File: src/rtl/bin2bcd_serial_if.sv
// Request/result bundle for the serial binary-to-BCD converter.
//
// Handshake: the master raises start for one or more clock edges with
// binary_in valid on each of those edges. Every sampled start begins a new
// conversion and discards any conversion in flight. The slave drops done
// from that edge onward. It raises done once bcd_out holds the result for
// the last sampled binary_in. bcd_out and done then stay constant until the
// next start. There is no back-pressure: the converter always accepts start.
interface bin2bcd_serial_if #(
  parameter int BINARY_BITS = 8,
  parameter int BCD_DIGITS  = 4
);
  logic                    start;
  logic [BINARY_BITS-1:0]  binary_in;
  logic [4*BCD_DIGITS-1:0] bcd_out;
  logic                    done;

  modport master (
    output start,
    output binary_in,
    input  bcd_out,
    input  done
  );

  modport slave (
    input  start,
    input  binary_in,
    output bcd_out,
    output done
  );
endinterface

File: src/rtl/bin2bcd_serial.sv
// Serial binary-to-BCD converter (double dabble, one input bit per clock).
// A start edge loads the operand. BINARY_BITS shift edges follow, then one
// completion edge registers the result. bcd_out only changes on completion.
module bin2bcd_serial #(
  parameter int BCD_DIGITS  = 4,
  parameter int BINARY_BITS = 8
) (
  input  logic             clock,
  input  logic             reset_n,
  bin2bcd_serial_if.slave  bus,
  output logic [1:0]       dbg_state
);

  localparam int W  = 4 * BCD_DIGITS;
  localparam int CW = $clog2(BINARY_BITS + 1);

  // True when BCD_DIGITS decimal digits can hold the largest input value.
  function automatic bit cfg_ok();
    longint unsigned p10;
    longint unsigned max_in;
    p10 = 1;
    for (int i = 0; i < BCD_DIGITS; i++) p10 = p10 * 10;
    max_in = (longint'(1) << BINARY_BITS) - 1;
    return p10 > max_in;
  endfunction

  localparam bit CFG_OK = cfg_ok();

  if (!CFG_OK) begin : g_bad_cfg
    $error("bin2bcd_serial: BCD_DIGITS too small for BINARY_BITS");
  end

  typedef enum logic [1:0] {
    IDLE  = 2'd0,
    SHIFT = 2'd1,
    DONE  = 2'd2
  } state_e;

  state_e                 state_q, state_d;
  logic [BINARY_BITS-1:0] bin_q,   bin_d;
  logic [W-1:0]           acc_q,   acc_d;
  logic [CW-1:0]          cnt_q,   cnt_d;
  logic [W-1:0]           bcd_q,   bcd_d;
  logic                   done_q,  done_d;

  logic [W-1:0]           acc_adj;
  logic [3:0]             dig;

  // Add 3 to every accumulator digit that is 5 or more, before the shift.
  always_comb begin
    acc_adj = acc_q;
    dig     = 4'd0;
    for (int k = 0; k < BCD_DIGITS; k++) begin
      dig = acc_q[4*k +: 4];
      acc_adj[4*k +: 4] = (dig >= 4'd5) ? dig + 4'd3 : dig;
    end
  end

  // Next-state logic. A sampled start always wins, so it restarts a
  // conversion in flight. In DONE, copying the accumulator every cycle is
  // harmless because the accumulator is frozen there.
  always_comb begin
    state_d = state_q;
    bin_d   = bin_q;
    acc_d   = acc_q;
    cnt_d   = cnt_q;
    bcd_d   = bcd_q;
    done_d  = done_q;

    if (bus.start) begin
      bin_d   = bus.binary_in;
      acc_d   = '0;
      cnt_d   = CW'(BINARY_BITS);
      done_d  = 1'b0;
      state_d = SHIFT;
    end else begin
      case (state_q)
        SHIFT: begin
          {acc_d, bin_d} = {acc_adj, bin_q} << 1;
          cnt_d          = cnt_q - CW'(1);
          if (cnt_q == CW'(1)) state_d = DONE;
        end
        DONE: begin
          bcd_d  = acc_q;
          done_d = 1'b1;
        end
        default: begin
          state_d = IDLE;
        end
      endcase
    end
  end

  // State and datapath registers; reset aborts any conversion.
  always_ff @(posedge clock or negedge reset_n) begin
    if (!reset_n) begin
      state_q <= IDLE;
      bin_q   <= '0;
      acc_q   <= '0;
      cnt_q   <= '0;
      bcd_q   <= '0;
      done_q  <= 1'b0;
    end else begin
      state_q <= state_d;
      bin_q   <= bin_d;
      acc_q   <= acc_d;
      cnt_q   <= cnt_d;
      bcd_q   <= bcd_d;
      done_q  <= done_d;
    end
  end

  assign bus.bcd_out = bcd_q;
  assign bus.done    = done_q;
  assign dbg_state   = state_q;

endmodule

File: src/flat_wrapper.sv
// flat-port wrapper written by rule: the top's interface ports become plain ports
module bin2bcd_serial_flat 
#(
  parameter int BCD_DIGITS  = 4,
  parameter int BINARY_BITS = 8
)
  (clock, reset_n, dbg_state, bus_start, bus_binary_in, bus_bcd_out, bus_done);
  bin2bcd_serial_if #(.BINARY_BITS(BINARY_BITS), .BCD_DIGITS(BCD_DIGITS)) bus_i ();
  input  logic clock;
  input  logic reset_n;
  output logic [1:0] dbg_state;
  input wire logic [$bits(bus_i.start)-1:0] bus_start;
  input wire logic [$bits(bus_i.binary_in)-1:0] bus_binary_in;
  output wire logic [$bits(bus_i.bcd_out)-1:0] bus_bcd_out;
  output wire logic [$bits(bus_i.done)-1:0] bus_done;
  assign bus_i.start = bus_start;
  assign bus_i.binary_in = bus_binary_in;
  assign bus_bcd_out = bus_i.bcd_out;
  assign bus_done = bus_i.done;
  bin2bcd_serial #(.BCD_DIGITS(BCD_DIGITS), .BINARY_BITS(BINARY_BITS)) u_core (.clock(clock), .reset_n(reset_n), .bus(bus_i), .dbg_state(dbg_state));
endmodule
File: config.mk
export PLATFORM = ihp-sg13g2
export DESIGN_NAME = bin2bcd_serial_flat
export DESIGN_NICKNAME = d
export VERILOG_FILES = /design/src/rtl/bin2bcd_serial_if.sv /design/src/rtl/bin2bcd_serial.sv /design/src/flat_wrapper.sv
export SDC_FILE = /design/constraint.sdc
export NUM_CORES = 1
export LEC_CHECK = 0
export BUFFER_PORTS_ARGS = -buffer_cell sg13g2_buf_2
export CELL_PAD_IN_SITES_DETAIL_PLACEMENT = 1
export CELL_PAD_IN_SITES_GLOBAL_PLACEMENT = 1
export CORE_MARGIN = 20
export CORE_UTILIZATION = 23
export CTS_CLUSTER_DIAMETER = 40
export DETAILED_ROUTE_END_ITERATION = 10
export MAX_ROUTING_LAYER = Metal4
export PLACE_DENSITY_LB_ADDON = 0.1
export SLEW_MARGIN = 20
export SYNTH_ARGS = -nofsm -noshare
export SYNTH_HDL_FRONTEND = slang
export SYNTH_SLANG_ARGS = --single-unit
File: constraint.sdc
create_clock -name clock -period 0.84 [get_ports clock]
set_input_delay 0.042 -clock clock [delete_from_list [all_inputs] [get_ports clock]]
set_output_delay 0.042 -clock clock [all_outputs]
set_load 0.1 [all_outputs]
==> results of run 1 <==
-- kinds of logic (layout without fill, tap and decap cells) --
kind of cell | count (synthesis) | after routing
buf+inv | 16 | 93
compound gates | 52 | 52
flops | 47 | 47
simple gates | 51 | 51
mux | 32 | 32
xor+xnor | 4 | 4
-- final cells by class --
type	instances	area (µm²)	area share, %
flip-flops and latches	47	2310	46.2
clock buffers	14	167	3.35
repair buffers	74	864	17.3
inverters	4	23.6	0.473
clock inverters	1	5.44	0.109
multi-input cells	139	1620	32.5
-- power groups by stage --
stage	combinational, mW	sequential (mW)	clock, mW
2_1_floorplan	1.06	3.86	0
3_3_place_gp	1.33	3.88	0
3_5_place_dp	1.33	3.88	0
4_1_cts	1.37	3.83	1.05
5_1_grt	1.63	3.87	1.16
6_report	1.48	3.82	1.01
-- worst max path at each step --
stage | end | slack [ns] | depth (start not counted)
floorplan | u_core.bus.bcd_out[10] | -0.22 | 4
global placement | u_core.acc_q[15] | -0.05 | 5
detailed placement | u_core.acc_q[15] | -0.03 | 5
CTS | u_core.acc_q[15] | -0.04 | 5
global route | u_core.bus.bcd_out[9] | -0.07 | 4
finish | u_core.bus.bcd_out[11] | -0.02 | 4
-- per-layer routing --
layer,up-vias,GRT usage [%]
Metal4,0,0
Metal1,896,-
Metal3,2,6.08
Metal5,-,-
Metal2,720,9.30
-- placed cells by master, fill, tap and decap left out, drive strengths merged --
cell type | synthesis | layout
buf | 12 | 80
dfrbpq | 47 | 47
mux2 | 32 | 32
o21ai | 24 | 24
a21oi | 22 | 22
nor2b | 18 | 18
nor2 | 12 | 12
dlygate4sd3 | 0 | 8
nand2 | 7 | 7
nand3 | 5 | 5
inv | 4 | 5
or2 | 4 | 4
a22oi | 4 | 4
xor2 | 3 | 3
a21o | 2 | 2
nand2b | 2 | 2
nor4 | 1 | 1
nand4 | 1 | 1
or3 | 1 | 1
xnor2 | 1 | 1
-- flip-flops by register name, indices dropped and copies added (netlist names) --
signal	count
u_core.cnt_q	4
u_core.dbg_state	2
u_core.bus.bcd_out	16
u_core.acc_q	16
u_core.bin_q	8
u_core.bus.done	1
-- stage by stage --
step           power (mW)  cells  area [µm²]  util [%]
4_1_cts              6.25    278        4890      28.7
3_5_place_dp         5.20    253        4570      26.8
5_1_grt              6.65    279        4990      29.3
3_3_place_gp         5.22    253        4570      26.8
2_1_floorplan        4.92    202        4180         -
6_report             6.31    279        4990      29.3
-- what timing repair did --
| action | 4_1_cts | 5_1_grt |
|---|---|---|
| setup buffers | 2 | 1 |
| pin swaps | 0 | 6 |
| endpoints found under the setup margin | 34 | 45 |
| hold endpoints to repair | 8 | 0 |
| resized for setup | 2 | 14 |
| hold buffers | 8 | 0 |
-- critical path: stages, from the launching register on --
cell	delay, ns
dfrbpq_2	0.20
nand2b_2	0.11
nor2_2	0.13
buf_4	0.16
mux2_1	0.17
==> key figures, run 1 <==
Synthesis
  • Compound-cell area share of the yosys netlist: between 10% and 20%
  • Xor-xnor portion of the synthesized cell area: between 1 and 1.5%
  • Largest family of logic cells by synthesized area: multiplexers
  • Synth area leaders: dfrbpq_1 (57%), mux2_1 (11%), o21ai_1 (5.4%), a21oi_1 (4.9%), nor2b_1 (4.0%)
  • Mapped Area: slightly above 4000 µm²
  • Synth cell count leaders: dfrbpq_1 (47), mux2_1 (25), o21ai_1 (24)
  • Multiplexer share of the synthesized area: between 10% and 20%
  • Area share of and/or/nand/nor cells after synthesis: 10.9%
  • Sequential fraction of the synthesis area: 56.7%
  • Post-synthesis cell count: 202
  • Ys Warns: 1
  • Most frequent cell after synthesis: dfrbpq_1
  • Share of the synthesized area in the top cell type: a little under three fifths
  • Netlist cell types: 26
  • Post-synth top area cell: dfrbpq_1
  • Mean post-synth cell area: between 20 and 25 µm²
  • Syn nets: 213
  • Most common flop cell mapped by yosys: dfrbpq_1
  • Yosys reg bits: 47

Critical path
  • CP Class: reg -> reg
  • Maximum fanout along the worst path: 6
  • FF-to-FF setup slack: -0.02 ns
  • Worst Path Required: 0.97 ns
  • Worst Path Arrival: 1.00 ns
  • Crit. Startpoint: u_core.dbg_state[0]
  • Critical path launch point type: flop
  • Worst r2r src: u_core.dbg_state[0]
  • R2R cell count: 4
  • Critical path capture point type: flop
  • R2r endpoint: u_core.bus.bcd_out[11]

Cells and area
  • Antenna Cells: 0
  • Layout Nets: 286
  • Layout fillers: between 1000 and 1500
  • Area grow syn2layout: 22.8%
  • Share of layout cells above drive strength 1: 28.0%

Timing
  • Achievable Freq: approximately 1.2 GHz
  • Pin slew with the least headroom to its limit: between 0.2 and 0.25 ns
  • Fin Hold WS: 0.0622 ns
  • Unrepaired setup endpoints after global routing: yes
  • TNS Setup: -0.143 ns
  • Setup violators final: 14
  • Final cycle utilization of the critical path: 103%
  • Setup ws final: -0.0231 ns
  • Final min period: approximately 0.86 ns
  • Max-slew violations: 0
  • Max-fanout violation count: 0
  • Hold Vio Cnt, Final: 0
  • Max-slew headroom: between 90% and 100%
  • Clock skew: between 0.01 and 0.015 ns

Routing
  • Drc violations: 0
  • ANT nets after route: 0
  • DR vias: 1618
  • DR WL Metal3: approximately 3500 µm
  • Final wirelength: 7810 µm
  • Initial DRC Count: 45
  • Vias per inst: approximately 5.8
  • Wirelength per Cell: roughly 28 µm
  • Metal4 Wirelength: about 9 µm
  • Metal2 wire length: 4310 µm
  • DR top layer: Metal4
  • 1st-pass router iterations: 4

Min path
  • HP Class: in -> async

Clocking
  • Clock buffer depth: 2
  • CTS buffer count: 9
  • Max H-tree Level: 3
  • Worst-Skew Late Latency: ~0.24 ns
  • Clock net sink count: 47
  • Clock root buffer: buf_4
  • CTS tree: done
  • Clock-pin slew on the worst setup and hold paths: about 0.06 ns

Placement
  • Port Buffers: 29
  • Final HPWL DP: a little under 6000 µm
  • DP Worst Slack: -0.0334 ns
  • RePlAce Congestion: ~0.59

Power and ir drop
  • Clock Power Share: around 16%
  • Sw Share: around a quarter
  • Internal: 4.80 mW
  • Switching power: 1.52 mW
  • Max IR drop VDD: 14900 µV
  • Combinational Power Share: a little under a quarter
  • Register share of total power: between 60% and 70%
  • PwrDens: around 1300 nW/µm²
  • Leakage: ~760 nW

GRT
  • Total gr overflow: 0
  • Vias in the first global route: around 1900
  • Global-route wire length before repair: approximately 13000 µm
  • Global Route Usage Sum: 5.21%
  • Initial antenna violation count: 0
  • Largest net degree at the start of global routing: 9

Floorplan
  • Die width: around 170 µm
  • # Taps: 0
  • Top-level I/O count: 30
  • FP Rows: 34
  • Die Span Y: about 170 µm
  • Placeable Area: 17000 µm²
  • Starting Density: between 20% and 30%
  • Die ar.: ~30000 µm²

Status
  • Run status: finished, violations left
  • Failing checks: negative setup slack

Job
  • Max_cap viols: 0
No activity file was read; power rests on OpenSTA's default activity.
==> run 2: changes to the inputs <==
--- a/config.mk
+++ b/config.mk
@@ -9,7 +9,7 @@
 export CELL_PAD_IN_SITES_DETAIL_PLACEMENT = 1
 export CELL_PAD_IN_SITES_GLOBAL_PLACEMENT = 1
 export CORE_MARGIN = 20
-export CORE_UTILIZATION = 23
+export CORE_UTILIZATION = 43
 export CTS_CLUSTER_DIAMETER = 40
 export DETAILED_ROUTE_END_ITERATION = 10
 export MAX_ROUTING_LAYER = Metal4
==> key figures, run 2 (synthesis gave the netlist of run 1 again) <==
Timing
  • Pin slew with the least headroom to its limit: 0.230 ns (-0.00659 ns)
  • Final cycle utilization of the critical path: 103% (-0.13 points)
  • Max-slew violations: 0 (unchanged)
  • Fin Hold WS: 0.0541 ns (-0.00810 ns)
  • Max-fanout violation count: 0 (unchanged)
  • Final min period: 0.862 ns (-0.00109 ns)
  • Setup ws final: -0.0220 ns (+0.00109 ns)
  • Unrepaired setup endpoints after global routing: yes
  • Setup violators final: 15 (+1)
  • Clock skew: 0.00774 ns (-0.00461 ns)
  • Hold Vio Cnt, Final: 0 (unchanged)
  • Max-slew headroom: 90.8% (+0.26 points)
  • TNS Setup: -0.129 ns (+0.0143 ns)
  • Achievable Freq: 1.16 GHz (+0.13%)

GRT
  • Total gr overflow: 0 (unchanged)
  • Global Route Usage Sum: 7.97% (+2.8 points)
  • Vias in the first global route: 1822 (-2.7%)
  • Global-route wire length before repair: 12200 µm (-3.1%)
  • Largest net degree at the start of global routing: 9 (unchanged)
  • Initial antenna violation count: 0 (unchanged)

Power and ir drop
  • Max IR drop VDD: 13800 µV (-6.9%)
  • PwrDens: 1260 nW/µm² (-0.79%)
  • Leakage: 271 nW (-64%)

Clocking
  • CTS buffer count: 9 (unchanged)
  • Clock net sink count: 47 (unchanged)
  • CTS tree: done
  • Max H-tree Level: 3 (unchanged)
  • Clock root buffer: buf_4
  • Clock-pin slew on the worst setup and hold paths: 0.05 ns (about the same)
  • Clock buffer depth: 2 (unchanged)
  • Worst-Skew Late Latency: 0.23 ns (about the same)

Status
  • Run status: finished, violations left
  • Failing checks: negative setup slack

Floorplan
  • Die ar.: 18800 µm² (-37%)
  • Starting Density: 44.4% (+20 points)
  • Die width: 137 µm (-21%)
  • # Taps: 0 (unchanged)
  • FP Rows: 25 (-26%)
  • Placeable Area: 9160 µm² (-46%)
  • Top-level I/O count: 30 (unchanged)
  • Die Span Y: 137 µm (-21%)

Critical path
  • Worst-path cell chain: nand2b_2 > nor2_2 > buf_8 > mux2_2
  • R2r endpoint: u_core.bus.bcd_out[15]
  • Critical path capture point type: flop
  • Slowest stage delay, CP: 0.19 ns (about the same)
  • Worst r2r src: u_core.dbg_state[0]
  • FF-to-FF setup slack: -0.02 ns (about the same)
  • Crit. Startpoint: u_core.dbg_state[0]
  • CP Class: reg -> reg
  • Slowest stage cell, crit path: dfrbpq_2
  • Maximum fanout along the worst path: 8 (+2)
  • Critical path launch point type: flop
  • Worst Path Arrival: 0.98 ns (-0.02 ns)
  • Worst Path Required: 0.95 ns (-0.02 ns)
  • R2R cell count: 4 (unchanged)
  • Setup crit end: u_core.bus.bcd_out[15]

Routing
  • Vias per inst: 5.97 (+3.0%)
  • Drc violations: 0 (unchanged)
  • Initial DRC Count: 74 (+64%)
  • ANT nets after route: 0 (unchanged)
  • DR vias: 1666 (+3.0%)
  • 1st-pass router iterations: 4 (unchanged)
  • Final wirelength: 7430 µm (-4.8%)
  • Wirelength per Cell: 26.6 µm (-4.8%)

Cells and area
  • Most frequent cells in the layout: dfrbpq_1 (45), buf_2 (33), mux2_1 (25)
  • Antenna Cells: 0 (unchanged)
  • Area grow syn2layout: 22.8% (about the same)
  • Most common cell after layout, fill and taps aside: dfrbpq_1
  • Layout Nets: 285 (-0.35%)
  • Share of layout cells above drive strength 1: 26.9% (-1.1 points)
  • Layout fillers: 575 (-53%)

Placement
  • RePlAce Congestion: 0.603 (+1.8%)
  • Port Buffers: 29 (unchanged)
  • Final HPWL DP: 5540 µm (-4.8%)

Job
  • Max_cap viols: 0 (unchanged)

Min path
  • HP Class: in -> async
-- run 2: cell count changes in the layout (fill, tap and decap cells not counted) --
cell	before	now
buf_2	36	33
buf_16	1	0
nor2b_2	1	2
a21oi_2	3	0
buf_8	7	11
buf_4	14	13
a21oi_1	19	22
nor2b_1	17	16
buf_1	22	23
-- run 2: worst min-delay path by stage --
stage	startpoint	endpoint	slack, ns
after floorplan	reset_n	u_core.acc_q[0]	0.14
after global placement	bus_binary_in[0]	u_core.bin_q[0]	0.21
after detailed placement	bus_binary_in[0]	u_core.bin_q[0]	0.22
after CTS	reset_n	u_core.bin_q[0]	0.05
after global routing	reset_n	u_core.bin_q[1]	0.04
final	reset_n	u_core.bin_q[1]	0.05
-- run 2: cell type report --
type | instances | area, µm² | area share [%]
clock buffers | 15 | 174 | 3.49
inverters | 4 | 23.6 | 0.473
flip-flops and latches | 47 | 2310 | 46.2
repair buffers | 73 | 871 | 17.4
multi-input cells | 139 | 1610 | 32.3
clock inverters | 1 | 5.44 | 0.109
-- run 2: report_power, final --
group          switching (mW)  internal (mW)  total, mW
logic                   0.672          0.786       1.46
clock network           0.500          0.477      0.977
registers               0.299           3.53       3.83
total                    1.47           4.80       6.27
-- run 2: stage by stage --
step / setup slack [ns] / instances / power [mW] / utilization, % / cell area [µm²]
after CTS: -0.0172 / 278 / 6.17 / 52.9 / 4840
after floorplan: -0.218 / 202 / 4.92 / - / 4180
after global routing: -0.0711 / 279 / 6.58 / 54.5 / 4990
final: -0.0220 / 279 / 6.27 / 54.5 / 4990
after detailed placement: -0.0406 / 251 / 5.12 / 49.1 / 4500
after global placement: -0.00249 / 251 / 5.04 / 49.1 / 4500
-- run 2: critical path: cells and delay by family (launching register included) --
kind	cells	cell delay, ns
flops	1	0.19
buf+inv	1	0.13
mux	1	0.17
simple gates	2	0.25
-- run 2: layer usage --
metal   vias to the layer above  wire [µm]  global-route usage [%]
Metal1                      893          -                       -
Metal2                      762       4370                    15.7
Metal3                       11       3020                    8.19
Metal4                        0         49                       0
Metal5                        -          0                       -
-- run 2: what timing repair did --
action | 4_1_cts | 5_1_grt
setup buffers | 3 | 1
endpoints found under the hold margin | 8 | 0
hold buffers | 8 | 0
resized for setup | 2 | 19
pin swaps | 0 | 7
setup endpoints to repair | 36 | 39
==> run 3: changes to the inputs <==
--- a/config.mk
+++ b/config.mk
@@ -5,15 +5,15 @@
 export SDC_FILE = /design/constraint.sdc
 export NUM_CORES = 1
 export LEC_CHECK = 0
-export BUFFER_PORTS_ARGS = -buffer_cell sg13g2_buf_2
 export CELL_PAD_IN_SITES_DETAIL_PLACEMENT = 1
 export CELL_PAD_IN_SITES_GLOBAL_PLACEMENT = 1
 export CORE_MARGIN = 20
-export CORE_UTILIZATION = 43
+export CORE_UTILIZATION = 46
 export CTS_CLUSTER_DIAMETER = 40
 export DETAILED_ROUTE_END_ITERATION = 10
+export DONT_BUFFER_PORTS = 1
 export MAX_ROUTING_LAYER = Metal4
-export PLACE_DENSITY_LB_ADDON = 0.1
+export PLACE_DENSITY = 0.85
 export SLEW_MARGIN = 20
 export SYNTH_ARGS = -nofsm -noshare
 export SYNTH_HDL_FRONTEND = slang
==> key figures, run 3 (synthesis gave the netlist of run 1 again) <==
Timing
  • Hold Vio Cnt, Final: 62 (+62)
  • TNS Setup: -0.327 ns (-0.198 ns)
  • Max-slew headroom: 91.3% (+0.43 points)
  • Pin slew with the least headroom to its limit: 0.219 ns (-0.0108 ns)
  • Unrepaired setup endpoints after global routing: yes
  • Fin Hold WS: -0.145 ns (-0.199 ns)
  • Setup violators final: 22 (+7)
  • Max-fanout violation count: 0 (unchanged)
  • Setup ws final: -0.0530 ns (-0.0310 ns)
  • Max-slew violations: 0 (unchanged)
  • Clock skew: 0.00653 ns (-0.00121 ns)
  • Achievable Freq: 1.12 GHz (-3.5%)
  • Final cycle utilization of the critical path: 106% (+3.7 points)
  • Final min period: 0.893 ns (+0.0310 ns)

Floorplan
  • Top-level I/O count: 30 (unchanged)
  • # Taps: 0 (unchanged)
  • Starting Density: 47.9% (+3.5 points)
  • Die width: 134 µm (-2.4%)
  • FP Rows: 24 (-4.0%)
  • Die ar.: 18000 µm² (-4.6%)
  • Placeable Area: 8490 µm² (-7.3%)
  • Die Span Y: 134 µm (-2.4%)

Cells and area
  • Most frequent cells in the layout: dfrbpq_1 (45), mux2_1 (25), o21ai_1 (24)
  • Area grow syn2layout: 20.4%
  • Antenna Cells: 0 (unchanged)
  • Fin area: 4890 µm² (-2.0%)
  • Layout Nets: 270 (-5.3%)
  • Share of layout cells above drive strength 1: 23.5% (-3.4 points)
  • Most common cell after layout, fill and taps aside: dfrbpq_1

Min path
  • HP Class: in -> reg
  • Hold Path Depth: 1

Routing
  • Metal2 wire length: 4240 µm (-2.9%)
  • ANT nets after route: 0 (unchanged)
  • Vias per inst: 6.33 (+5.9%)
  • Initial DRC Count: 91 (+23%)
  • DR WL Metal3: 3110 µm (+3.1%)
  • Final wirelength: 7550 µm (+1.6%)
  • Drc violations: 0 (unchanged)
  • DR vias: 1670 (+0.24%)
  • Wirelength per Cell: 28.6 µm (+7.4%)
  • 1st-pass router iterations: 4 (unchanged)
  • Metal4 Wirelength: 201 µm (+310%)

Placement
  • Final HPWL DP: 4640 µm (-16%)
  • Port Buffers: 0 (-100%)
  • DP Worst Slack: -0.0853 ns (-0.0447 ns)
  • RePlAce Congestion: 0.601 (-0.36%)
  • Placement Cell Area: 4330 µm² (-3.7%)

Critical path
  • Worst Path Arrival: 1.01 ns (+0.03 ns)
  • Worst-path cell chain: buf_1 > nand2b_2 > buf_8 > nor4_2 > mux2_1
  • Critical path capture point type: flop
  • Slowest stage cell, crit path: dfrbpq_2
  • Delay-heaviest family, CP: flip-flops
  • Maximum fanout along the worst path: 6 (-2)
  • Critical path launch point type: flop
  • Worst Path Required: 0.96 ns (about the same)
  • CP Class: reg -> reg
  • Cell depth of the worst setup path: 5 (+1)
  • Bufs and invs on worst path: 2 (+1)
  • R2R cell count: 5 (+1)
  • Slowest stage delay, CP: 0.21 ns (+0.02 ns)

Power and ir drop
  • PwrDens: 1280 nW/µm² (+2.3%)
  • Max IR drop VDD: 10300 µV (-25%)
  • Leakage: 232 nW (-14%)

Clocking
  • Clock buffer depth: 2 (unchanged)
  • CTS buffer count: 9 (unchanged)
  • # hold bufs at CTS: 8 (unchanged)
  • Clock-pin slew on the worst setup and hold paths: 0.05 ns (about the same)
  • Max H-tree Level: 3 (unchanged)
  • CTS tree: done
  • Clock net sink count: 47 (unchanged)
  • Worst-Skew Late Latency: 0.23 ns (about the same)
  • Clock root buffer: buf_4

GRT
  • Total gr overflow: 0 (unchanged)
  • Global Route Usage Sum: 7.96% (-0.011 points)
  • Initial antenna violation count: 0 (unchanged)
  • Global-route wire length before repair: 11300 µm (-7.4%)
  • Largest net degree at the start of global routing: 48 (+39)
  • Vias in the first global route: 1765 (-3.1%)

Status
  • Failing checks: negative hold slack, negative setup slack
  • Run status: finished, violations left

Job
  • Max_cap viols: 0 (unchanged)
==> run 3: changes by cell type in the layout (fill, tap and decap cells not counted), sizes merged <==
cell and change:
buf -15
==> run 3: timing repair <==
item | CTS | global route
gates resized for setup | 4 | 16
setup buffers | 5 | 7
endpoints found under the hold margin | 71 | 62
pin swaps | 0 | 4
setup endpoints to repair | 33 | 41
==> run 3: cell type report <==
| type | instances | area, µm² |
|---|---|---|
| clock buffer | 15 | 174 |
| clock inverter | 1 | 5.44 |
| fill | 529 | 3600 |
| inverter | 4 | 23.6 |
| multi-input combinational | 139 | 1610 |
| sequential | 47 | 2310 |
| timing repair buffer | 58 | 771 |
==> run 3: final timing paths <==
path / slack (ns) / end / startpoint
min in group asynchronous: -0.09 / u_core.bus.bcd_out[14] / reset_n
max reg2reg: -0.05 / u_core.cnt_q[3] / u_core.dbg_state[0]
min reg2reg: 0.30 / u_core.bin_q[0] / u_core.bin_q[0]
max: -0.05 / u_core.cnt_q[3] / u_core.dbg_state[0]
min: -0.14 / u_core.cnt_q[1] / bus_start
max in group asynchronous: 0.89 / u_core.acc_q[3] / reset_n
==> run 3: per-stage QoR <==
| step | instances | power, mW | utilization [%] | hold WS [ns] |
|---|---|---|---|---|
| after global placement | 228 | 4.97 | 51.0 | 0.105 |
| after detailed placement | 228 | 5.03 | 51.0 | 0.108 |
| after global routing | 264 | 6.55 | 57.6 | -0.160 |
| after floorplan | 202 | 4.92 | - | 0.139 |
| final | 264 | 6.29 | 57.6 | -0.145 |
| after CTS | 257 | 6.08 | 55.2 | -0.146 |
==> run 3: layer usage <==
layer / vias to the layer above / GRT usage [%] / part of all wire, %
Metal1: 863 / - / -
Metal2: 777 / 14.9 / 56
Metal3: 30 / 8.71 / 41
Metal5: - / - / 0
Metal4: 0 / 0 / 2.7
==> run 3: power by group <==
part	internal, mW	switching [mW]
Combinational	0.782	0.661
Sequential	3.53	0.319
Clock	0.478	0.513
Total	4.79	1.49
